[config.mk]
export PLATFORM = ihp-sg13g2
export DESIGN_NAME = board_scan_flat
export DESIGN_NICKNAME = d
export VERILOG_FILES = /design/src/rtl/board_scan_if.sv /design/src/rtl/board_scan.sv /design/src/flat_wrapper.sv
export SDC_FILE = /design/constraint.sdc
export NUM_CORES = 1
export LEC_CHECK = 0
export ABC_AREA = 1
export BUFFER_PORTS_ARGS = -buffer_cell sg13g2_buf_2
export CAP_MARGIN = 20
export CORE_MARGIN = 20
export CORE_UTILIZATION = 30
export DETAILED_ROUTE_END_ITERATION = 7
export GPL_ROUTABILITY_DRIVEN = 0
export PLACE_DENSITY = 0.49
export SYNTH_ARGS = -nofsm -noshare
export SYNTH_HDL_FRONTEND = slang
export SYNTH_SLANG_ARGS = --single-unit
[constraint.sdc]
create_clock -name clka -period 8.9 [get_ports clka]
set_input_delay 1.78 -clock clka [delete_from_list [all_inputs] [get_ports clka]]
set_output_delay 1.78 -clock clka [all_outputs]
set_load 0.01 [all_outputs]
[src/rtl/board_scan_if.sv]
// board_scan_if
//   Beat stream carrying one board cell per handshake from board_scan to
//   the display/status stage.
//   out_valid : beat present (producer -> consumer)
//   out_ready : consumer accepts the beat (consumer -> producer)
//   out_cell  : cell index 0..15
//   out_val   : snapshot user value of the cell
//   out_fixed : snapshot fixed-clue bit of the cell
//   out_err   : cell holds a non-empty value that differs from the solution
interface board_scan_if;
    logic       out_valid;
    logic       out_ready;
    logic [3:0] out_cell;
    logic [2:0] out_val;
    logic       out_fixed;
    logic       out_err;

    modport master (
        output out_valid,
        output out_cell,
        output out_val,
        output out_fixed,
        output out_err,
        input  out_ready
    );

    modport slave (
        input  out_valid,
        input  out_cell,
        input  out_val,
        input  out_fixed,
        input  out_err,
        output out_ready
    );
endinterface

[src/rtl/board_scan.sv]
// board_scan
//   Snapshots the 4x4 user board, solution board and fixed mask on a start
//   request, streams one beat per cell (0..15) and then publishes a summary
//   of empty cells, wrong cells and a complete flag.
// Ports
//   clka        : clock, all state changes on the rising edge
//   restart     : asynchronous active-high reset
//   start       : scan request, honoured only when idle
//   user_board  : 16 x 3-bit user values, cell i at [3i+2:3i]
//   real_board  : 16 x 3-bit solution values, same packing
//   fill_flag   : bit i set when cell i is a given clue
//   scan_if     : beat stream (master side)
//   busy        : scan in progress (any state other than idle)
//   done        : one-cycle pulse at scan end
//   empty_cnt   : empty cells in the last completed scan
//   err_cnt     : wrong cells in the last completed scan
//   complete    : last scan had no empty and no wrong cells
module board_scan (
    input  logic              clka,
    input  logic              restart,
    input  logic              start,
    input  logic [47:0]       user_board,
    input  logic [47:0]       real_board,
    input  logic [15:0]       fill_flag,
    board_scan_if.master      scan_if,
    output logic              busy,
    output logic              done,
    output logic [4:0]        empty_cnt,
    output logic [4:0]        err_cnt,
    output logic              complete
);

    typedef enum logic [1:0] {
        S_IDLE = 2'd0,
        S_SCAN = 2'd1,
        S_DONE = 2'd2
    } state_t;

    state_t      r_state;
    state_t      w_state_next;

    logic [47:0] r_user;
    logic [47:0] r_real;
    logic [15:0] r_fill;
    logic [3:0]  r_idx;
    logic [4:0]  r_empty_run;
    logic [4:0]  r_err_run;
    logic [4:0]  r_empty_cnt;
    logic [4:0]  r_err_cnt;
    logic        r_complete;

    // Per-cell views of the snapshot so the current cell is a simple mux.
    logic [2:0]  w_user_cell [16];
    logic [2:0]  w_real_cell [16];

    genvar gi;
    generate
        for (gi = 0; gi < 16; gi = gi + 1) begin : g_cells
            assign w_user_cell[gi] = r_user[3*gi +: 3];
            assign w_real_cell[gi] = r_real[3*gi +: 3];
        end
    endgenerate

    logic       w_scan;
    logic       w_accept;
    logic [2:0] w_cur_val;
    logic [2:0] w_cur_real;
    logic       w_cur_fixed;
    logic       w_cur_empty;
    logic       w_cur_err;
    logic [4:0] w_empty_next;
    logic [4:0] w_err_next;

    assign w_scan      = (r_state == S_SCAN);
    assign w_accept    = w_scan && scan_if.out_ready;
    assign w_cur_val   = w_user_cell[r_idx];
    assign w_cur_real  = w_real_cell[r_idx];
    assign w_cur_fixed = r_fill[r_idx];
    assign w_cur_empty = (w_cur_val == 3'd0);
    // Illegal values 5..7 can never equal a legal solution digit, so they
    // fall out as errors without a separate range check.
    assign w_cur_err   = !w_cur_empty && (w_cur_val != w_cur_real);

    // Running totals including the beat being accepted this cycle; these
    // are what the summary registers load on the edge entering DONE.
    assign w_empty_next = r_empty_run + {4'd0, w_cur_empty};
    assign w_err_next   = r_err_run + {4'd0, w_cur_err};

    // State register
    always_ff @(posedge clka or posedge restart) begin
        if (restart) begin
            r_state <= S_IDLE;
        end else begin
            r_state <= w_state_next;
        end
    end

    // Next-state logic
    always_comb begin
        w_state_next = r_state;
        case (r_state)
            S_IDLE: begin
                if (start) begin
                    w_state_next = S_SCAN;
                end
            end
            S_SCAN: begin
                if (w_accept && (r_idx == 4'd15)) begin
                    w_state_next = S_DONE;
                end
            end
            S_DONE: begin
                w_state_next = S_IDLE;
            end
            default: begin
                w_state_next = S_IDLE;
            end
        endcase
    end

    // Snapshot, index, running counters and summary
    always_ff @(posedge clka or posedge restart) begin
        if (restart) begin
            r_user      <= '0;
            r_real      <= '0;
            r_fill      <= '0;
            r_idx       <= '0;
            r_empty_run <= '0;
            r_err_run   <= '0;
            r_empty_cnt <= '0;
            r_err_cnt   <= '0;
            r_complete  <= 1'b0;
        end else begin
            case (r_state)
                S_IDLE: begin
                    if (start) begin
                        r_user      <= user_board;
                        r_real      <= real_board;
                        r_fill      <= fill_flag;
                        r_idx       <= '0;
                        r_empty_run <= '0;
                        r_err_run   <= '0;
                    end
                end
                S_SCAN: begin
                    if (w_accept) begin
                        r_empty_run <= w_empty_next;
                        r_err_run   <= w_err_next;
                        if (r_idx == 4'd15) begin
                            r_empty_cnt <= w_empty_next;
                            r_err_cnt   <= w_err_next;
                            r_complete  <= (w_empty_next == 5'd0) && (w_err_next == 5'd0);
                        end else begin
                            r_idx <= r_idx + 4'd1;
                        end
                    end
                end
                default: begin
                end
            endcase
        end
    end

    // Beat fields are forced to zero outside SCAN so an idle bus is quiet.
    assign scan_if.out_valid = w_scan;
    assign scan_if.out_cell  = w_scan ? r_idx : 4'd0;
    assign scan_if.out_val   = w_scan ? w_cur_val : 3'd0;
    assign scan_if.out_fixed = w_scan && w_cur_fixed;
    assign scan_if.out_err   = w_scan && w_cur_err;

    assign busy      = (r_state != S_IDLE);
    assign done      = (r_state == S_DONE);
    assign empty_cnt = r_empty_cnt;
    assign err_cnt   = r_err_cnt;
    assign complete  = r_complete;

endmodule

[src/flat_wrapper.sv]
// flat-port wrapper written by rule: the top's interface ports become plain ports
module board_scan_flat 
  (clka, restart, start, user_board, real_board, fill_flag, busy, done, empty_cnt, err_cnt, complete, scan_if_out_valid, scan_if_out_cell, scan_if_out_val, scan_if_out_fixed, scan_if_out_err, scan_if_out_ready);
  board_scan_if scan_if_i ();
  input  logic clka;
  input  logic restart;
  input  logic start;
  input  logic [47:0] user_board;
  input  logic [47:0] real_board;
  input  logic [15:0] fill_flag;
  output logic busy;
  output logic done;
  output logic [4:0] empty_cnt;
  output logic [4:0] err_cnt;
  output logic complete;
  output wire logic [$bits(scan_if_i.out_valid)-1:0] scan_if_out_valid;
  output wire logic [$bits(scan_if_i.out_cell)-1:0] scan_if_out_cell;
  output wire logic [$bits(scan_if_i.out_val)-1:0] scan_if_out_val;
  output wire logic [$bits(scan_if_i.out_fixed)-1:0] scan_if_out_fixed;
  output wire logic [$bits(scan_if_i.out_err)-1:0] scan_if_out_err;
  input wire logic [$bits(scan_if_i.out_ready)-1:0] scan_if_out_ready;
  assign scan_if_out_valid = scan_if_i.out_valid;
  assign scan_if_out_cell = scan_if_i.out_cell;
  assign scan_if_out_val = scan_if_i.out_val;
  assign scan_if_out_fixed = scan_if_i.out_fixed;
  assign scan_if_out_err = scan_if_i.out_err;
  assign scan_if_i.out_ready = scan_if_out_ready;
  board_scan u_core (.clka(clka), .restart(restart), .start(start), .user_board(user_board), .real_board(real_board), .fill_flag(fill_flag), .scan_if(scan_if_i), .busy(busy), .done(done), .empty_cnt(empty_cnt), .err_cnt(err_cnt), .complete(complete));
endmodule
[ihp-sg13g2_excerpts/config.mk]
# Excerpt of ihp-sg13g2/config.mk
# The design's config.mk overrides what is set with ?=.
export DONT_USE_CELLS += \
sg13g2_lgcp_1 \
sg13g2_sighold \
sg13g2_slgcp_1 \
sg13g2_dfrbp_2
export IO_PLACER_V ?= Metal2
export IO_PLACER_H ?= Metal3
export MIN_ROUTING_LAYER    ?= Metal2
export MAX_ROUTING_LAYER    ?= Metal5
[ihp-sg13g2_excerpts/tech.lef]
# Excerpt of ihp-sg13g2/lef/sg13g2_tech.lef
LAYER Metal2
  TYPE ROUTING ;
  DIRECTION VERTICAL ;
  PITCH 0.48 ;
  WIDTH 0.20 ;
END Metal2
LAYER Metal3
  TYPE ROUTING ;
  DIRECTION HORIZONTAL ;
  PITCH 0.42 ;
  WIDTH 0.20 ;
END Metal3
LAYER Metal4
  TYPE ROUTING ;
  DIRECTION VERTICAL ;
  PITCH 0.48 ;
  WIDTH 0.20 ;
END Metal4
LAYER Metal5
  TYPE ROUTING ;
  DIRECTION HORIZONTAL ;
  PITCH 0.42 ;
  WIDTH 0.20 ;
END Metal5
# Excerpt of ihp-sg13g2/lef/sg13g2_stdcell.lef
SITE CoreSite
  CLASS CORE ;
  SIZE 0.48 BY 3.78 ;
END CoreSite
[ihp-sg13g2_excerpts/setRC.tcl]
# Excerpt of ihp-sg13g2/setRC.tcl
# kohm/um and pF/um, for estimates until the routed wires are extracted.
set_layer_rc -layer Metal2 -resistance 2.53519E-03 -capacitance 1.69121E-04
set_layer_rc -layer Metal3 -resistance 1.54329E-03 -capacitance 1.82832E-04
set_layer_rc -layer Metal4 -resistance 6.31424E-04 -capacitance 1.66454E-04
set_layer_rc -layer Metal5 -resistance 6.84051E-04 -capacitance 8.57431E-05
set_wire_rc -signal -resistance 2.07259E-03 -capacitance 1.73072E-04
set_wire_rc -clock -resistance 2.48603E-03 -capacitance 1.44812E-04
[ihp-sg13g2_excerpts/cells.lib]
/* Excerpt of the cell library that the flow read, with its values unchanged. It holds, for a
   selection of cell families, the type with the most instances after synthesis (run 1). Some cells
   of the worst setup path after synthesis (run 1) are included. Some of that path's arcs have their
   delay table, in full. Further tables are examples, with their first few index points only. Other
   cells, attributes and tables are omitted. */
/* ihp-sg13g2/lib/sg13g2_stdcell_typ_1p20V_25C.lib */
library (sg13g2_stdcell_typ_1p20V_25C) {
  delay_model : table_lookup;
  capacitive_load_unit (1,pf);
  leakage_power_unit : "1pW";
  time_unit : "1ns";
  voltage_unit : "1V";
  input_threshold_pct_fall : 50;
  input_threshold_pct_rise : 50;
  nom_temperature : 25;
  nom_voltage : 1.2;
  output_threshold_pct_fall : 50;
  output_threshold_pct_rise : 50;
  slew_lower_threshold_pct_fall : 20;
  slew_lower_threshold_pct_rise : 20;
  slew_upper_threshold_pct_fall : 80;
  slew_upper_threshold_pct_rise : 80;
  operating_conditions (sg13g2_stdcell_typ_1p20V_25C) {
    process : 1;
    temperature : 25;
    voltage : 1.2;
  }
  power_lut_template (POWER_7x7ds1) {
    variable_1 : input_transition_time;
    variable_2 : total_output_net_capacitance;
  }
  lu_table_template (TIMING_DELAY_7x7ds1) {
    variable_1 : input_net_transition;
    variable_2 : total_output_net_capacitance;
  }
  power_lut_template (passive_POWER_7x1ds1) {
    variable_1 : input_transition_time;
  }
  cell (sg13g2_buf_16) {
    area : 45.36;
    pin (X) {
      direction : "output";
      function : "A";
      timing () {
        related_pin : "A";
        timing_sense : positive_unate;
        timing_type : combinational;
        cell_rise (TIMING_DELAY_7x7ds1) {
          index_1 ("0.0186, 0.0966, 0.174, 0.3294, 0.6408, 1.263, 2.5074");
          index_2 ("0.001, 0.3744, 0.624, 1.0368, 1.728, 2.88, 4.8");
          values ( \
            "0.0559696, 0.129942, 0.174003, 0.246122, 0.366899, 0.567565, 0.901839", \
            "0.09361, 0.168776, 0.212744, 0.284899, 0.405533, 0.606663, 0.940961", \
            "0.118026, 0.195208, 0.238981, 0.311206, 0.431669, 0.632459, 0.966917", \
            "0.153532, 0.234971, 0.278392, 0.350112, 0.470125, 0.670778, 1.00496", \
            "0.20233, 0.294003, 0.336776, 0.408536, 0.527923, 0.72739, 1.06152", \
            "0.267844, 0.375442, 0.419163, 0.490642, 0.60992, 0.808407, 1.14129", \
            "0.357741, 0.487835, 0.534002, 0.609052, 0.728364, 0.926306, 1.25873" \
          );
        }
      }
    }
    pin (A) {
      direction : "input";
      capacitance : 0.0170499;
    }
  }
  cell (sg13g2_dfrbpq_1) {
    area : 48.9888;
    cell_leakage_power : 510.516;
    pin (Q) {
      direction : "output";
      function : "IQ";
    }
    pin (CLK) {
      direction : "input";
      capacitance : 0.00276968;
      internal_power () {
        rise_power (passive_POWER_7x1ds1) {
          index_1 ("0.0186, 0.0966, 0.174");
          values ( \
            "0.0110468, 0.0106605, 0.0106869" \
          );
        }
      }
    }
    pin (D) {
      direction : "input";
      capacitance : 0.00141962;
    }
    pin (RESET_B) {
      direction : "input";
      capacitance : 0.00508666;
    }
    ff (IQ,IQN) {
      clear : "RESET_B'";
      clocked_on : "CLK";
      next_state : "D";
    }
  }
  cell (sg13g2_mux2_1) {
    area : 18.144;
    cell_leakage_power : 246.339;
    pin (X) {
      direction : "output";
      function : "(!S*A0)+(S*A1)";
      internal_power () {
        related_pin : "S";
        rise_power (POWER_7x7ds1) {
          index_1 ("0.0186, 0.0966, 0.174");
          index_2 ("0.001, 0.0234, 0.039");
          values ( \
            "0.00907677, 0.00945737, 0.00948487", \
            "0.00898543, 0.00934673, 0.00940513", \
            "0.00895423, 0.00924473, 0.00930633" \
          );
        }
      }
    }
    pin (A0) {
      direction : "input";
      capacitance : 0.00278055;
    }
    pin (A1) {
      direction : "input";
      capacitance : 0.00288461;
    }
    pin (S) {
      direction : "input";
      capacitance : 0.00505031;
    }
  }
  cell (sg13g2_nand2_1) {
    area : 7.2576;
    cell_leakage_power : 81.2456;
    pin (Y) {
      direction : "output";
      function : "!(A*B)";
    }
    pin (A) {
      direction : "input";
      capacitance : 0.00288593;
    }
    pin (B) {
      direction : "input";
      capacitance : 0.00297812;
    }
  }
  cell (sg13g2_nand2_2) {
    area : 10.8864;
    pin (Y) {
      direction : "output";
      function : "!(A*B)";
      timing () {
        related_pin : "B";
        timing_sense : negative_unate;
        timing_type : combinational;
        cell_rise (TIMING_DELAY_7x7ds1) {
          index_1 ("0.0186, 0.0966, 0.174, 0.3294, 0.6408, 1.263, 2.5074");
          index_2 ("0.001, 0.0468, 0.078, 0.1296, 0.216, 0.36, 0.6");
          values ( \
            "0.0246127, 0.0903247, 0.133784, 0.205462, 0.325464, 0.525477, 0.858124", \
            "0.0487727, 0.133504, 0.17829, 0.250165, 0.370137, 0.570481, 0.902809", \
            "0.0611994, 0.168046, 0.21761, 0.292105, 0.412426, 0.612261, 0.945095", \
            "0.0776601, 0.22231, 0.28416, 0.370306, 0.49817, 0.700453, 1.03333", \
            "0.0970966, 0.301209, 0.384331, 0.496352, 0.649772, 0.871069, 1.21215", \
            "0.117837, 0.402762, 0.52099, 0.672913, 0.87744, 1.15228, 1.53852", \
            "0.135257, 0.528177, 0.697817, 0.918504, 1.20165, 1.57283, 2.06489" \
          );
        }
      }
    }
    pin (A) {
      direction : "input";
      capacitance : 0.00559162;
    }
    pin (B) {
      direction : "input";
      capacitance : 0.00571313;
    }
  }
  cell (sg13g2_nor2b_1) {
    area : 9.072;
    pin (Y) {
      direction : "output";
      function : "!(A+!B_N)";
      timing () {
        related_pin : "A";
        timing_sense : negative_unate;
        timing_type : combinational;
        cell_rise (TIMING_DELAY_7x7ds1) {
          index_1 ("0.0186, 0.0966, 0.174, 0.3294, 0.6408, 1.263, 2.5074");
          index_2 ("0.001, 0.0234, 0.039, 0.0648, 0.108, 0.18, 0.3");
          values ( \
            "0.035322, 0.168088, 0.258256, 0.406608, 0.655046, 1.06863, 1.75833", \
            "0.0582541, 0.20336, 0.293643, 0.442558, 0.691437, 1.1055, 1.79641", \
            "0.0706163, 0.236802, 0.328509, 0.477004, 0.725775, 1.13966, 1.83025", \
            "0.0874777, 0.29499, 0.396034, 0.549591, 0.798989, 1.21307, 1.90281", \
            "0.110197, 0.382883, 0.507566, 0.682776, 0.945476, 1.363, 2.05223", \
            "0.139934, 0.503086, 0.664438, 0.88547, 1.19399, 1.64713, 2.34657", \
            "0.178388, 0.659803, 0.878622, 1.17002, 1.56731, 2.11396, 2.89765" \
          );
        }
      }
    }
    pin (A) {
      direction : "input";
      capacitance : 0.00292348;
    }
    pin (B_N) {
      direction : "input";
      capacitance : 0.00226593;
    }
  }
}
; Use of the excerpt's cells after synthesis (run 1)
[synth_cell_usage]
columns = lib_cell, count, total_area_um2
row1 = dfrbpq_1, 139, 6809.4
row2 = mux2_1, 99, 1796.3
row3 = nand2_1, 88, 638.7
row4 = nor2b_1, 20, 181.4
row5 = nand2_2, 11, 119.8
row6 = buf_16, 2, 90.7
row7 = types not in the excerpt (19), 322, 2959.2
row8 = all cells, 681, 12595.5

; Cell delays on the worst setup path before layout (run 1)
; Ideal clock, no wire load.
[synth_launch]
path_type = register to output
launch_clk_at_ns = 0.0000
[synth_path_arcs]
columns = lib_cell, arc, edge_in_out, input_slew_ns, fanout, load_cap_pF, arc_delay_ns, t_out_ns
row1 = dfrbpq_1, CLK -> Q, rise -> rise, 0.0000, 1, 0.0173, 0.1948, 0.1948
row2 = buf_16, A -> X, rise -> rise, 0.0798, 6, 0.0546, 0.0963, 0.2911
row3 = nand2_2, B -> Y, rise -> fall, 0.0301, 4, 0.0197, 0.0785, 0.3696
row4 = buf_8, A -> X, fall -> fall, 0.0709, 10, 0.0367, 0.1007, 0.4703
row5 = nor2b_1, A -> Y, fall -> rise, 0.0308, 1, 0.0058, 0.0675, 0.5379
row6 = nor2_2, A -> Y, rise -> fall, 0.0680, 1, 0.0028, 0.0427, 0.5806
row7 = nand2_1, A -> Y, fall -> rise, 0.0253, 1, 0.0029, 0.0302, 0.6107
row8 = nand3_1, A -> Y, rise -> fall, 0.0318, 2, 0.0085, 0.0944, 0.7051
row9 = nand2_2, B -> Y, fall -> rise, 0.0948, 2, 0.0114, 0.0674, 0.7724
row10 = xnor2_1, A -> Y, rise -> rise, 0.0502, 2, 0.0060, 0.1009, 0.8733
row11 = nand3_1, B -> Y, rise -> fall, 0.0833, 3, 0.0085, 0.1227, 0.9960
row12 = nand2_1, A -> Y, fall -> rise, 0.1015, 2, 0.0081, 0.0720, 1.0681
row13 = nor2_1, B -> Y, rise -> fall, 0.0580, 1, 0.0100, 0.0585, 1.1266
[synth_path_end]
arrival_time_ns = 1.1266
required_time_ns = 7.1200
path_slack_ns = 5.9934

==> results of run 1 <==
## cells by family after synthesis
group,share of synthesized area
multiplexers,0.143
AO/OA/AOI/OAI,0.0493
flip-flops,0.541
buffers and inverters,0.0628
AND/OR/NAND/NOR,0.195
XOR/XNOR,0.00922
## state kept, by name (all words and copies together) (netlist names)
| name | flops |
|---|---|
| u_core.err_cnt | 5 |
| u_core.r_idx | 4 |
| u_core.r_empty_run | 5 |
| u_core.empty_cnt | 5 |
| u_core.complete | 1 |
| u_core.r_user | 48 |
| u_core.r_real | 48 |
| u_core.r_err_run | 5 |
| u_core.r_fill | 16 |
| u_core.r_state | 2 |
## worst max path at each step
stage	start	depth (start not counted)	slack (ns)	to
2_1_floorplan	restart	1	4.54	u_core.complete$_DFFE_PP0P_
3_3_place_gp	u_core.r_idx[1]$_DFFE_PP0P_	14	5.27	scan_if_out_err
3_5_place_dp	u_core.r_idx[0]$_DFFE_PP0P_	14	5.24	scan_if_out_err
4_1_cts	u_core.r_idx[0]$_DFFE_PP0P_	14	4.83	scan_if_out_err
5_1_grt	u_core.r_idx[1]$_DFFE_PP0P_	13	4.62	scan_if_out_err
6_report	u_core.r_idx[0]$_DFFE_PP0P_	14	4.85	scan_if_out_err
## cell type report
cell class	count	area share
flip-flops and latches	139	0.442
multi-input cells	464	0.324
repair buffers	215	0.117
clock buffers	49	0.0975
inverters	39	0.0156
clock inverters	11	0.00388
## per-layer routing
layer | up-vias | GRT usage | wire (um)
Metal4 | 0 | 0 | 267
Metal1 | 2851 | - | -
Metal3 | 42 | 0.118 | 14800
Metal2 | 2412 | 0.150 | 14700
Metal5 | - | 0 | 0
## power by group through the flow
stage	Sequential [W]	Clock (W)	Combinational [W]
6_report	0.00137	0.000766	0.000816
3_5_place_dp	0.00138	0	0.000823
2_1_floorplan	0.00132	0	0.000658
3_3_place_gp	0.00138	0	0.000821
4_1_cts	0.00138	0.000771	0.000824
5_1_grt	0.00140	0.000804	0.000908
## cells in the final DEF (no fill, tap or decap)
master / count
a22oi_1: 2
buf_16: 16
xnor2_1: 8
dfrbpq_1: 139
buf_1: 77
nand2_1: 88
buf_8: 33
nor3_2: 1
inv_2: 2
nor3_1: 8
inv_1: 46
inv_8: 2
nand3_1: 69
nand4_1: 3
buf_2: 138
nor2b_1: 20
mux2_1: 99
nor2b_2: 6
nand2b_1: 39
nand2_2: 11
a21oi_1: 44
nor2_1: 37
o21ai_1: 22
nor2_2: 7
## per-stage QoR
step                      cells  utilization  total power, W
after floorplan             681            -         0.00198
after global placement      857        0.338         0.00220
after detailed placement    857        0.338         0.00220
after CTS                   917        0.376         0.00297
after global routing        917        0.376         0.00311
final                       917        0.376         0.00295
## worst max-delay path, cell delays in order (launching register included)
cell      delay [ns]
dfrbpq_1        0.23
buf_1           0.24
nand2_2         0.19
inv_2           0.09
buf_1           0.16
buf_1           0.18
a21oi_1         0.09
nand3_1         0.06
nand2_1         0.06
nand2_1         0.07
xnor2_1         0.10
nand3_1         0.19
nand2_1         0.10
nor2_1          0.06
buf_2           0.09
## synthesized netlist by cell type (5+ instances only)
| cell type | number |
|---|---|
| o21ai_1 | 22 |
| buf_8 | 9 |
| nor3_1 | 8 |
| nand3_1 | 69 |
| nand2b_1 | 39 |
| nor2b_1 | 20 |
| buf_4 | 5 |
| dfrbpq_1 | 139 |
| buf_1 | 19 |
| nand2_1 | 88 |
| mux2_1 | 99 |
| inv_1 | 35 |
| nor2_2 | 7 |
| nand2_2 | 11 |
| a21oi_1 | 44 |
| nor2_1 | 37 |
| nor2b_2 | 6 |
| xnor2_1 | 8 |
==> impl_metrics.ini, run 1 <==
[run_status]
run_status = finished with violations
violations = max-fanout violations

[sta]
skew_ns = 0.0114
drv_fanout = 1
fin_setup_tns_ns = 0
slew_violations = 0
maxSlewHeadroom = 0.883
period_needed_ns = 4.05
fmax_mhz = 247
worst_pin_slew_ns = 0.293
setup_viol = 0
setup_slack_ns = 4.85
rsz0062_at_grt = false
whs_ns = 0.288
period_share = 0.455
finalHoldViolations = 0

[place]
pre_cts_ws_ns = 5.24
portBuffers = 138
placed_area_sq_um = 13900
hpwlAfterDp_mm = 24.1

[floorplanning]
ios = 139
nWellTaps = 0
num_rows = 53
die_area_sq_um = 60000
fp.dieH_um = 245
coreArea_sq_um = 41000
die_w_um = 245
initial_core_util = 0.307

[yosys]
syn_avg_cell_area_sq_um = 18.5
yosys_warnings = 1
synth_seq_area_share = 0.541
ys_ff_latch = 139
syn_area_sq_um = 12600
synth_top_area_cell = dfrbpq_1
synth_top_flop_cell = dfrbpq_1
synth.area.top_cells = dfrbpq_1 (54%), mux2_1 (14%), nand2_1 (5.1%)
ys_types = 25
synth_fp_nets = 797
synth_top_area_frac = 0.541
syn_inst = 681

[setup_path]
start_kind = register
reg2reg_to = u_core.complete$_DFFE_PP0P_
regToRegSetupSlack_ns = 6.47
worst-setup-path-type = reg -> out
r2r-start = u_core.r_idx[0]$_DFFE_PP0P_
cp_max_fo = 7
required_ns = 7.12
r2r_cells = 18
critical_path_arrival_ns = 2.27
endpoint_kind = primary output

[run]
drv_cap = 0

[routing]
avgRoutedWirePerCell_um = 32.5
drc_errors = 0
first_iter_violations = 181
num_vias = 5305
dr.pass1.iters = 4
vias_per_cell = 5.79
postRouteAntennaNets = 0
drt_wl_total_mm = 29.8

[power_and_ir_drop]
comb_power_share = 0.277
p_int_w = 0.00218
power_switching_w = 0.000767
powerDensity_nw_per_um2 = 191
swShare = 0.260
ir_drop_mv = 5.37
p_clk_frac = 0.260
seqPwrFrac = 0.464
p_leak_nw = 1700

[worst_hold_path]
hp-class = reg -> reg
hold_start = u_core.empty_cnt[3]$_DFFE_PP0P_
worstHoldEndpoint = u_core.empty_cnt[3]$_DFFE_PP0P_
hold_depth = 2

[clock_tree]
numCtsBuffers = 49
cts_setup_buffers = 0
clock_latency_ns = 0.38
cts_resized = 0
clk_pin_slew_worst_paths_ns = 0.03
root_buffer = buf_8
hold_buffers = 0
clockBufferDepth = 3
tritoncts = done
cts.sinks = 139
htree_levels = 5

[layout]
drive_gt1_frac = 0.236
syn_to_final_growth_pct = 22.4
layout.nets = 1024
final.fill_count = 2589
antenna_cells = 0
multi_input_area_sq_um = 5000
postLayoutCellArea_sq_um = 15400
regArea_sq_um = 6810

[global_route]
grt_pass1_vias = 5925
grt_remaining_overflow = 0
grt_usage = 0.0663
antenna_found_initial = 0
grt_max_degree = 17
grt_pass1_wl_mm = 43.9
(Power assumes the default switching activity.)
==> run 2: changes to the inputs <==
--- a/config.mk
+++ b/config.mk
@@ -5,7 +5,7 @@
 export SDC_FILE = /design/constraint.sdc
 export NUM_CORES = 1
 export LEC_CHECK = 0
-export ABC_AREA = 1
+export ABC_AREA = 0
 export BUFFER_PORTS_ARGS = -buffer_cell sg13g2_buf_2
 export CAP_MARGIN = 20
 export CORE_MARGIN = 20
==> constraint.sdc (replaced) <==
create_clock -name clka -period 4.01 [get_ports clka]
set_input_delay 0.802 -clock clka [delete_from_list [all_inputs] [get_ports clka]]
set_output_delay 0.802 -clock clka [all_outputs]
set_load 0.01 [all_outputs]
==> run 2 against run 1 <==
Worst setup slack got worse by 4.2 ns; via count fell by 13%; the run still ends with max-fanout violations unresolved; core utilization fell by 0.41 points; critical path depth fell by 3; area after synthesis fell by 1.2%.
==> impl_metrics.ini, run 2 <==
[run_status]
violations = max-fanout violations
run_status = finished with violations

[place]
placed_area_sq_um = 13600
portBuffers = 138
hpwlAfterDp_mm = 21.2

[yosys]
ys_types = 37
yosys_warnings = 1
syn_inst = 527
ys_ff_latch = 139
yosysMostFrequentCell = dfrbpq_1
synth_seq_area_share = 0.547
syn_area_sq_um = 12400
synth.area.top_cells = dfrbpq_1 (55%), mux2_1 (18%), mux4_1 (7.7%)
synth_top_area_cell = dfrbpq_1
synth_top_flop_cell = dfrbpq_1
synth_fp_nets = 643
syn_avg_cell_area_sq_um = 23.6
ys_top_cells_by_count = dfrbpq_1 (139), mux2_1 (120), buf_1 (28)
synth_top_area_frac = 0.547

[clock_tree]
tritoncts = done
hold_buffers = 0
clk_pin_slew_worst_paths_ns = 0.03
cts_resized = 0
htree_levels = 5
root_buffer = buf_8
clockBufferDepth = 3
numCtsBuffers = 49
cts.sinks = 139
cts_setup_buffers = 0
clock_latency_ns = 0.38

[global_route]
antenna_found_initial = 0
grt_remaining_overflow = 0
grt_pass1_wl_mm = 38.6
grt_pass1_vias = 5268
grt_max_degree = 17
grt_usage = 0.0595

[power_and_ir_drop]
swShare = 0.248
power_switching_w = 0.00169
p_clk_frac = 0.249
p_leak_nw = 1710
seqPwrFrac = 0.451
p_int_w = 0.00510
ir_drop_mv = 5.10
total_power_w = 0.00679
comb_power_share = 0.300
powerDensity_nw_per_um2 = 448

[floorplanning]
fp.dieH_um = 244
nWellTaps = 0
num_rows = 53
die_area_sq_um = 59400
die_w_um = 244
ios = 139
initial_core_util = 0.306
coreArea_sq_um = 40700

[routing]
drt_wl_total_mm = 26.4
num_vias = 4618
vias_per_cell = 6.22
first_iter_violations = 159
dr.pass1.iters = 4
postRouteAntennaNets = 0
drc_errors = 0
avgRoutedWirePerCell_um = 35.6

[sta]
finalHoldViolations = 0
worst_pin_slew_ns = 0.356
skew_ns = 0.0262
drv_fanout = 1
period_share = 0.837
setup_viol = 0
fmax_mhz = 298
period_needed_ns = 3.36
slew_violations = 0
fin_setup_tns_ns = 0
whs_ns = 0.281
maxSlewHeadroom = 0.858
rsz0062_at_grt = false

[layout]
antenna_cells = 0
postLayoutCellArea_sq_um = 15100
final.fill_count = 2502
layout_commonest_cell = dfrbpq_1
layout.nets = 849
syn_to_final_growth_pct = 21.8
final_cell_mix = dfrbpq_1 (139), buf_2 (138), mux2_1 (120), buf_1 (63), buf_8 (33)
top_regs = u_core.r_real x48, u_core.r_user x48, u_core.r_fill x16
fin_util = 0.372
drive_gt1_frac = 0.267

[setup_path]
start_kind = register
cp_max_fo = 7
cp-startpoint = u_core.r_idx[0]$_DFFE_PP0P_
worst-setup-path-type = reg -> out
crit_end = scan_if_out_err
regToRegSetupSlack_ns = 1.64
critical_path_arrival_ns = 2.56
r2r-start = u_core.r_idx[0]$_DFFE_PP0P_
reg2reg_to = u_core.r_empty_run[4]$_DFFE_PP0P_
endpoint_kind = primary output
r2r_cells = 12
required_ns = 3.21

[worst_hold_path]
hp-class = reg -> reg

[run]
drv_cap = 0
run 2: changes by cell type in the layout (fill, tap and decap cells not counted), moves of 25 or more:
cell	delta
a21oi_1	-37
mux4_1	+25
nand3_1	-54
nand2_1	-62
nand2b_1	-26
inv_1	-28
run 2: how the worst min path moves through the flow:
stage                                                from                               to  slack (ns)  cells after the start
after floorplan           u_core.empty_cnt[0]$_DFFE_PP0P_  u_core.empty_cnt[0]$_DFFE_PP0P_        0.29                      2
after global placement      u_core.err_cnt[0]$_DFFE_PP0P_    u_core.err_cnt[0]$_DFFE_PP0P_        0.28                      2
after detailed placement    u_core.err_cnt[2]$_DFFE_PP0P_    u_core.err_cnt[2]$_DFFE_PP0P_        0.28                      2
after CTS                   u_core.err_cnt[2]$_DFFE_PP0P_    u_core.err_cnt[2]$_DFFE_PP0P_        0.28                      2
after global routing      u_core.empty_cnt[4]$_DFFE_PP0P_  u_core.empty_cnt[4]$_DFFE_PP0P_        0.29                      2
final                     u_core.empty_cnt[0]$_DFFE_PP0P_  u_core.empty_cnt[0]$_DFFE_PP0P_        0.28                      2
run 2: cell families (layout without fill, tap and decap cells):
kind of cell / Yosys count / after routing / synth area share
buf+inv: 55 / 270 / 0.0500
simple gates: 126 / 126 / 0.0966
xor+xnor: 11 / 11 / 0.0128
flops: 139 / 139 / 0.547
mux: 145 / 145 / 0.252
compound gates: 51 / 51 / 0.0415
run 2: cell type report:
type | instances | area [sq um] | area share
clock buffer | 49 | 1500 | 0.0993
clock inverter | 11 | 59.9 | 0.00395
inverter | 9 | 56.2 | 0.00371
multi-input combinational | 333 | 5010 | 0.331
sequential | 139 | 6810 | 0.450
timing repair buffer | 201 | 1710 | 0.113
run 2: worst max-delay path: stages (launching register included):
cell	delay, ns
dfrbpq_1	0.20
buf_1	0.18
buf_1	0.28
mux2_1	0.24
o21ai_1	0.09
a21o_1	0.09
a22oi_1	0.18
and3_1	0.14
or3_1	0.23
nor4_2	0.29
and2_1	0.17
buf_2	0.09
run 2: power groups by stage:
stage | sequential, W | combinational, W | clock, W
after CTS | 0.00308 | 0.00206 | 0.00171
after global routing | 0.00313 | 0.00223 | 0.00179
after global placement | 0.00310 | 0.00201 | 0
after detailed placement | 0.00309 | 0.00205 | 0
final | 0.00306 | 0.00204 | 0.00169
after floorplan | 0.00295 | 0.00176 | 0
run 2: metal layers:
metal   vias to the layer above  part of all wire  wire [um]  GRT usage
Metal1                     2453                 -          -          -
Metal2                     2130              0.51      13400      0.136
Metal3                       35              0.49      12800      0.105
Metal4                        0            0.0080        211          0
Metal5                        -                 0          0          0
run 2: per-stage QoR:
step | cells | worst slack, ns
floorplan | 527 | 0.628
global placement | 682 | 1.08
detailed placement | 682 | 0.999
CTS | 742 | 0.581
global route | 742 | 0.342
finish | 742 | 0.653
==> run 3: changes to the inputs <==
--- a/config.mk
+++ b/config.mk
@@ -5,7 +5,7 @@
 export SDC_FILE = /design/constraint.sdc
 export NUM_CORES = 1
 export LEC_CHECK = 0
-export ABC_AREA = 0
+export ABC_AREA = 1
 export BUFFER_PORTS_ARGS = -buffer_cell sg13g2_buf_2
 export CAP_MARGIN = 20
 export CORE_MARGIN = 20
==> constraint.sdc (replaced) <==
create_clock -name clka -period 3.1 [get_ports clka]
set_input_delay 0.62 -clock clka [delete_from_list [all_inputs] [get_ports clka]]
set_output_delay 0.62 -clock clka [all_outputs]
set_load 0.01 [all_outputs]
==> run 3 against run 2 <==
The run still ends with max-fanout violations unresolved; combinational power is 16% higher; worst setup slack worse by 0.32 ns; largest cell class unchanged; highest routed layer unchanged; clock-buffer cell count stayed put; register-to-register slack worse by 0.88 ns; non-clock buffer count is 13 higher; first-iteration DRC count is 36% higher.
==> impl_metrics.ini, run 3 (synthesized netlist as in run 1, its figures left out) <==
[run_status]
run_status = finished with violations
violations = max-fanout violations

[power_and_ir_drop]
swShare = 0.260
total_power_w = 0.00847
powerDensity_nw_per_um2 = 549
comb_power_share = 0.279
seqPwrFrac = 0.462
power_switching_w = 0.00221
p_clk_frac = 0.259
p_int_w = 0.00626
p_leak_nw = 1700
ir_drop_mv = 12.1

[sta]
fmax_mhz = 361
whs_ns = 0.287
setup_viol = 0
worst_pin_slew_ns = 0.297
finalHoldViolations = 0
skew_ns = 0.0209
drv_fanout = 1
rsz0062_at_grt = false
setup_slack_ns = 0.332
period_needed_ns = 2.77
maxSlewHeadroom = 0.881
slew_violations = 0
fin_setup_tns_ns = 0
period_share = 0.893

[floorplanning]
nWellTaps = 0
num_rows = 53
initial_core_util = 0.307
die_w_um = 245
fp.dieH_um = 245
ios = 139
coreArea_sq_um = 41000
die_area_sq_um = 60000

[setup_path]
regToRegSetupSlack_ns = 0.76
reg2reg_to = u_core.complete$_DFFE_PP0P_
r2r-start = u_core.r_idx[0]$_DFFE_PP0P_
cp_max_fo = 8
critical_path_arrival_ns = 2.15
start_kind = register
required_ns = 2.48
endpoint_kind = primary output
worst-setup-path-type = reg -> out
r2r_cells = 18

[global_route]
grt_pass1_wl_mm = 44.2
antenna_found_initial = 0
grt_max_degree = 17
grt_pass1_vias = 5898
grt_remaining_overflow = 0
grt_usage = 0.0663

[worst_hold_path]
worstHoldEndpoint = u_core.empty_cnt[2]$_DFFE_PP0P_
hold_depth = 2
hp-class = reg -> reg
hold_start = u_core.empty_cnt[2]$_DFFE_PP0P_

[run]
drv_cap = 0

[clock_tree]
cts_resized = 0
tritoncts = done
htree_levels = 5
clockBufferDepth = 3
hold_buffers = 0
numCtsBuffers = 49
cts.sinks = 139
clk_pin_slew_worst_paths_ns = 0.03
clock_latency_ns = 0.38
root_buffer = buf_8
cts_setup_buffers = 0

[routing]
avgRoutedWirePerCell_um = 32.2
dr.pass1.iters = 4
wl_metal3_mm = 14.5
num_vias = 5375
drt-metal2-wl_mm = 14.6
metal4WireLength_um = 366
postRouteAntennaNets = 0
drt_wl_total_mm = 29.5
vias_per_cell = 5.87
drc_errors = 0
first_iter_violations = 217

[place]
numPlacedInstances = 856
hpwlAfterDp_mm = 23.9
portBuffers = 138
pre_cts_ws_ns = 0.711

[layout]
final.fill_count = 2582
antenna_cells = 0
final_cell_mix = buf_2 (140), dfrbpq_1 (139), mux2_1 (99), nand2_1 (88), buf_1 (74)
top_regs = u_core.r_real x48, u_core.r_user x48, u_core.r_fill x16
drive_gt1_frac = 0.239
layout_commonest_cell = buf_2
syn_to_final_growth_pct = 22.4
stdcell_count = 916
layout.nets = 1023
run 3: how the worst max path moves through the flow:
stage                                startpoint                          end  slack (ns)  depth (start not counted)
finish              u_core.r_idx[1]$_DFFE_PP0P_              scan_if_out_err        0.33                         12
global route        u_core.r_idx[1]$_DFFE_PP0P_              scan_if_out_err        0.05                         12
CTS                 u_core.r_idx[0]$_DFFE_PP0P_              scan_if_out_err        0.29                         16
detailed placement  u_core.r_idx[0]$_DFFE_PP0P_              scan_if_out_err        0.71                         16
global placement    u_core.r_idx[0]$_DFFE_PP0P_              scan_if_out_err        0.73                         16
floorplan                               restart  u_core.complete$_DFFE_PP0P_        1.06                          1
run 3: final cells by class:
type                            instances  area [sq um]  share of cell area
Timing Repair Buffer                  214          1810               0.117
Sequential cell                       139          6810               0.442
Clock inverter                         11          59.9             0.00388
Clock buffer                           49          1500              0.0976
Inverter                               39           243              0.0158
Multi-Input combinational cell        464          5000               0.324
run 3: power by group through the flow:
stage               Combinational [W]  Sequential, W  Clock (W)
floorplan                     0.00189        0.00379          0
global placement              0.00237        0.00396          0
detailed placement            0.00238        0.00395          0
CTS                           0.00239        0.00394    0.00221
global route                  0.00265        0.00401    0.00232
finish                        0.00237        0.00391    0.00219
run 3: per-layer routing:
layer / up-vias / share of wire / global-route usage
Metal1: 2849 / - / -
Metal2: 2462 / 0.50 / 0.153
Metal3: 64 / 0.49 / 0.116
Metal4: 0 / 0.012 / 0
Metal5: - / 0 / 0
run 3: stage by stage:
| stage | cell area (sq um) | utilization |
|---|---|---|
| after floorplan | 12600 | - |
| after global placement | 13900 | 0.338 |
| after detailed placement | 13900 | 0.338 |
| after CTS | 15400 | 0.376 |
| after global routing | 15400 | 0.376 |
| final | 15400 | 0.376 |
run 3: critical path, stage by stage (launching register included):
cell      delay, ns
dfrbpq_1       0.34
buf_1          0.23
buf_1          0.18
a21oi_1        0.06
nand2_1        0.05
nand3_1        0.10
nor2b_1        0.09
nor2_1         0.16
xnor2_1        0.14
nand3_1        0.17
nand2_1        0.09
nor2_1         0.06
buf_2          0.10
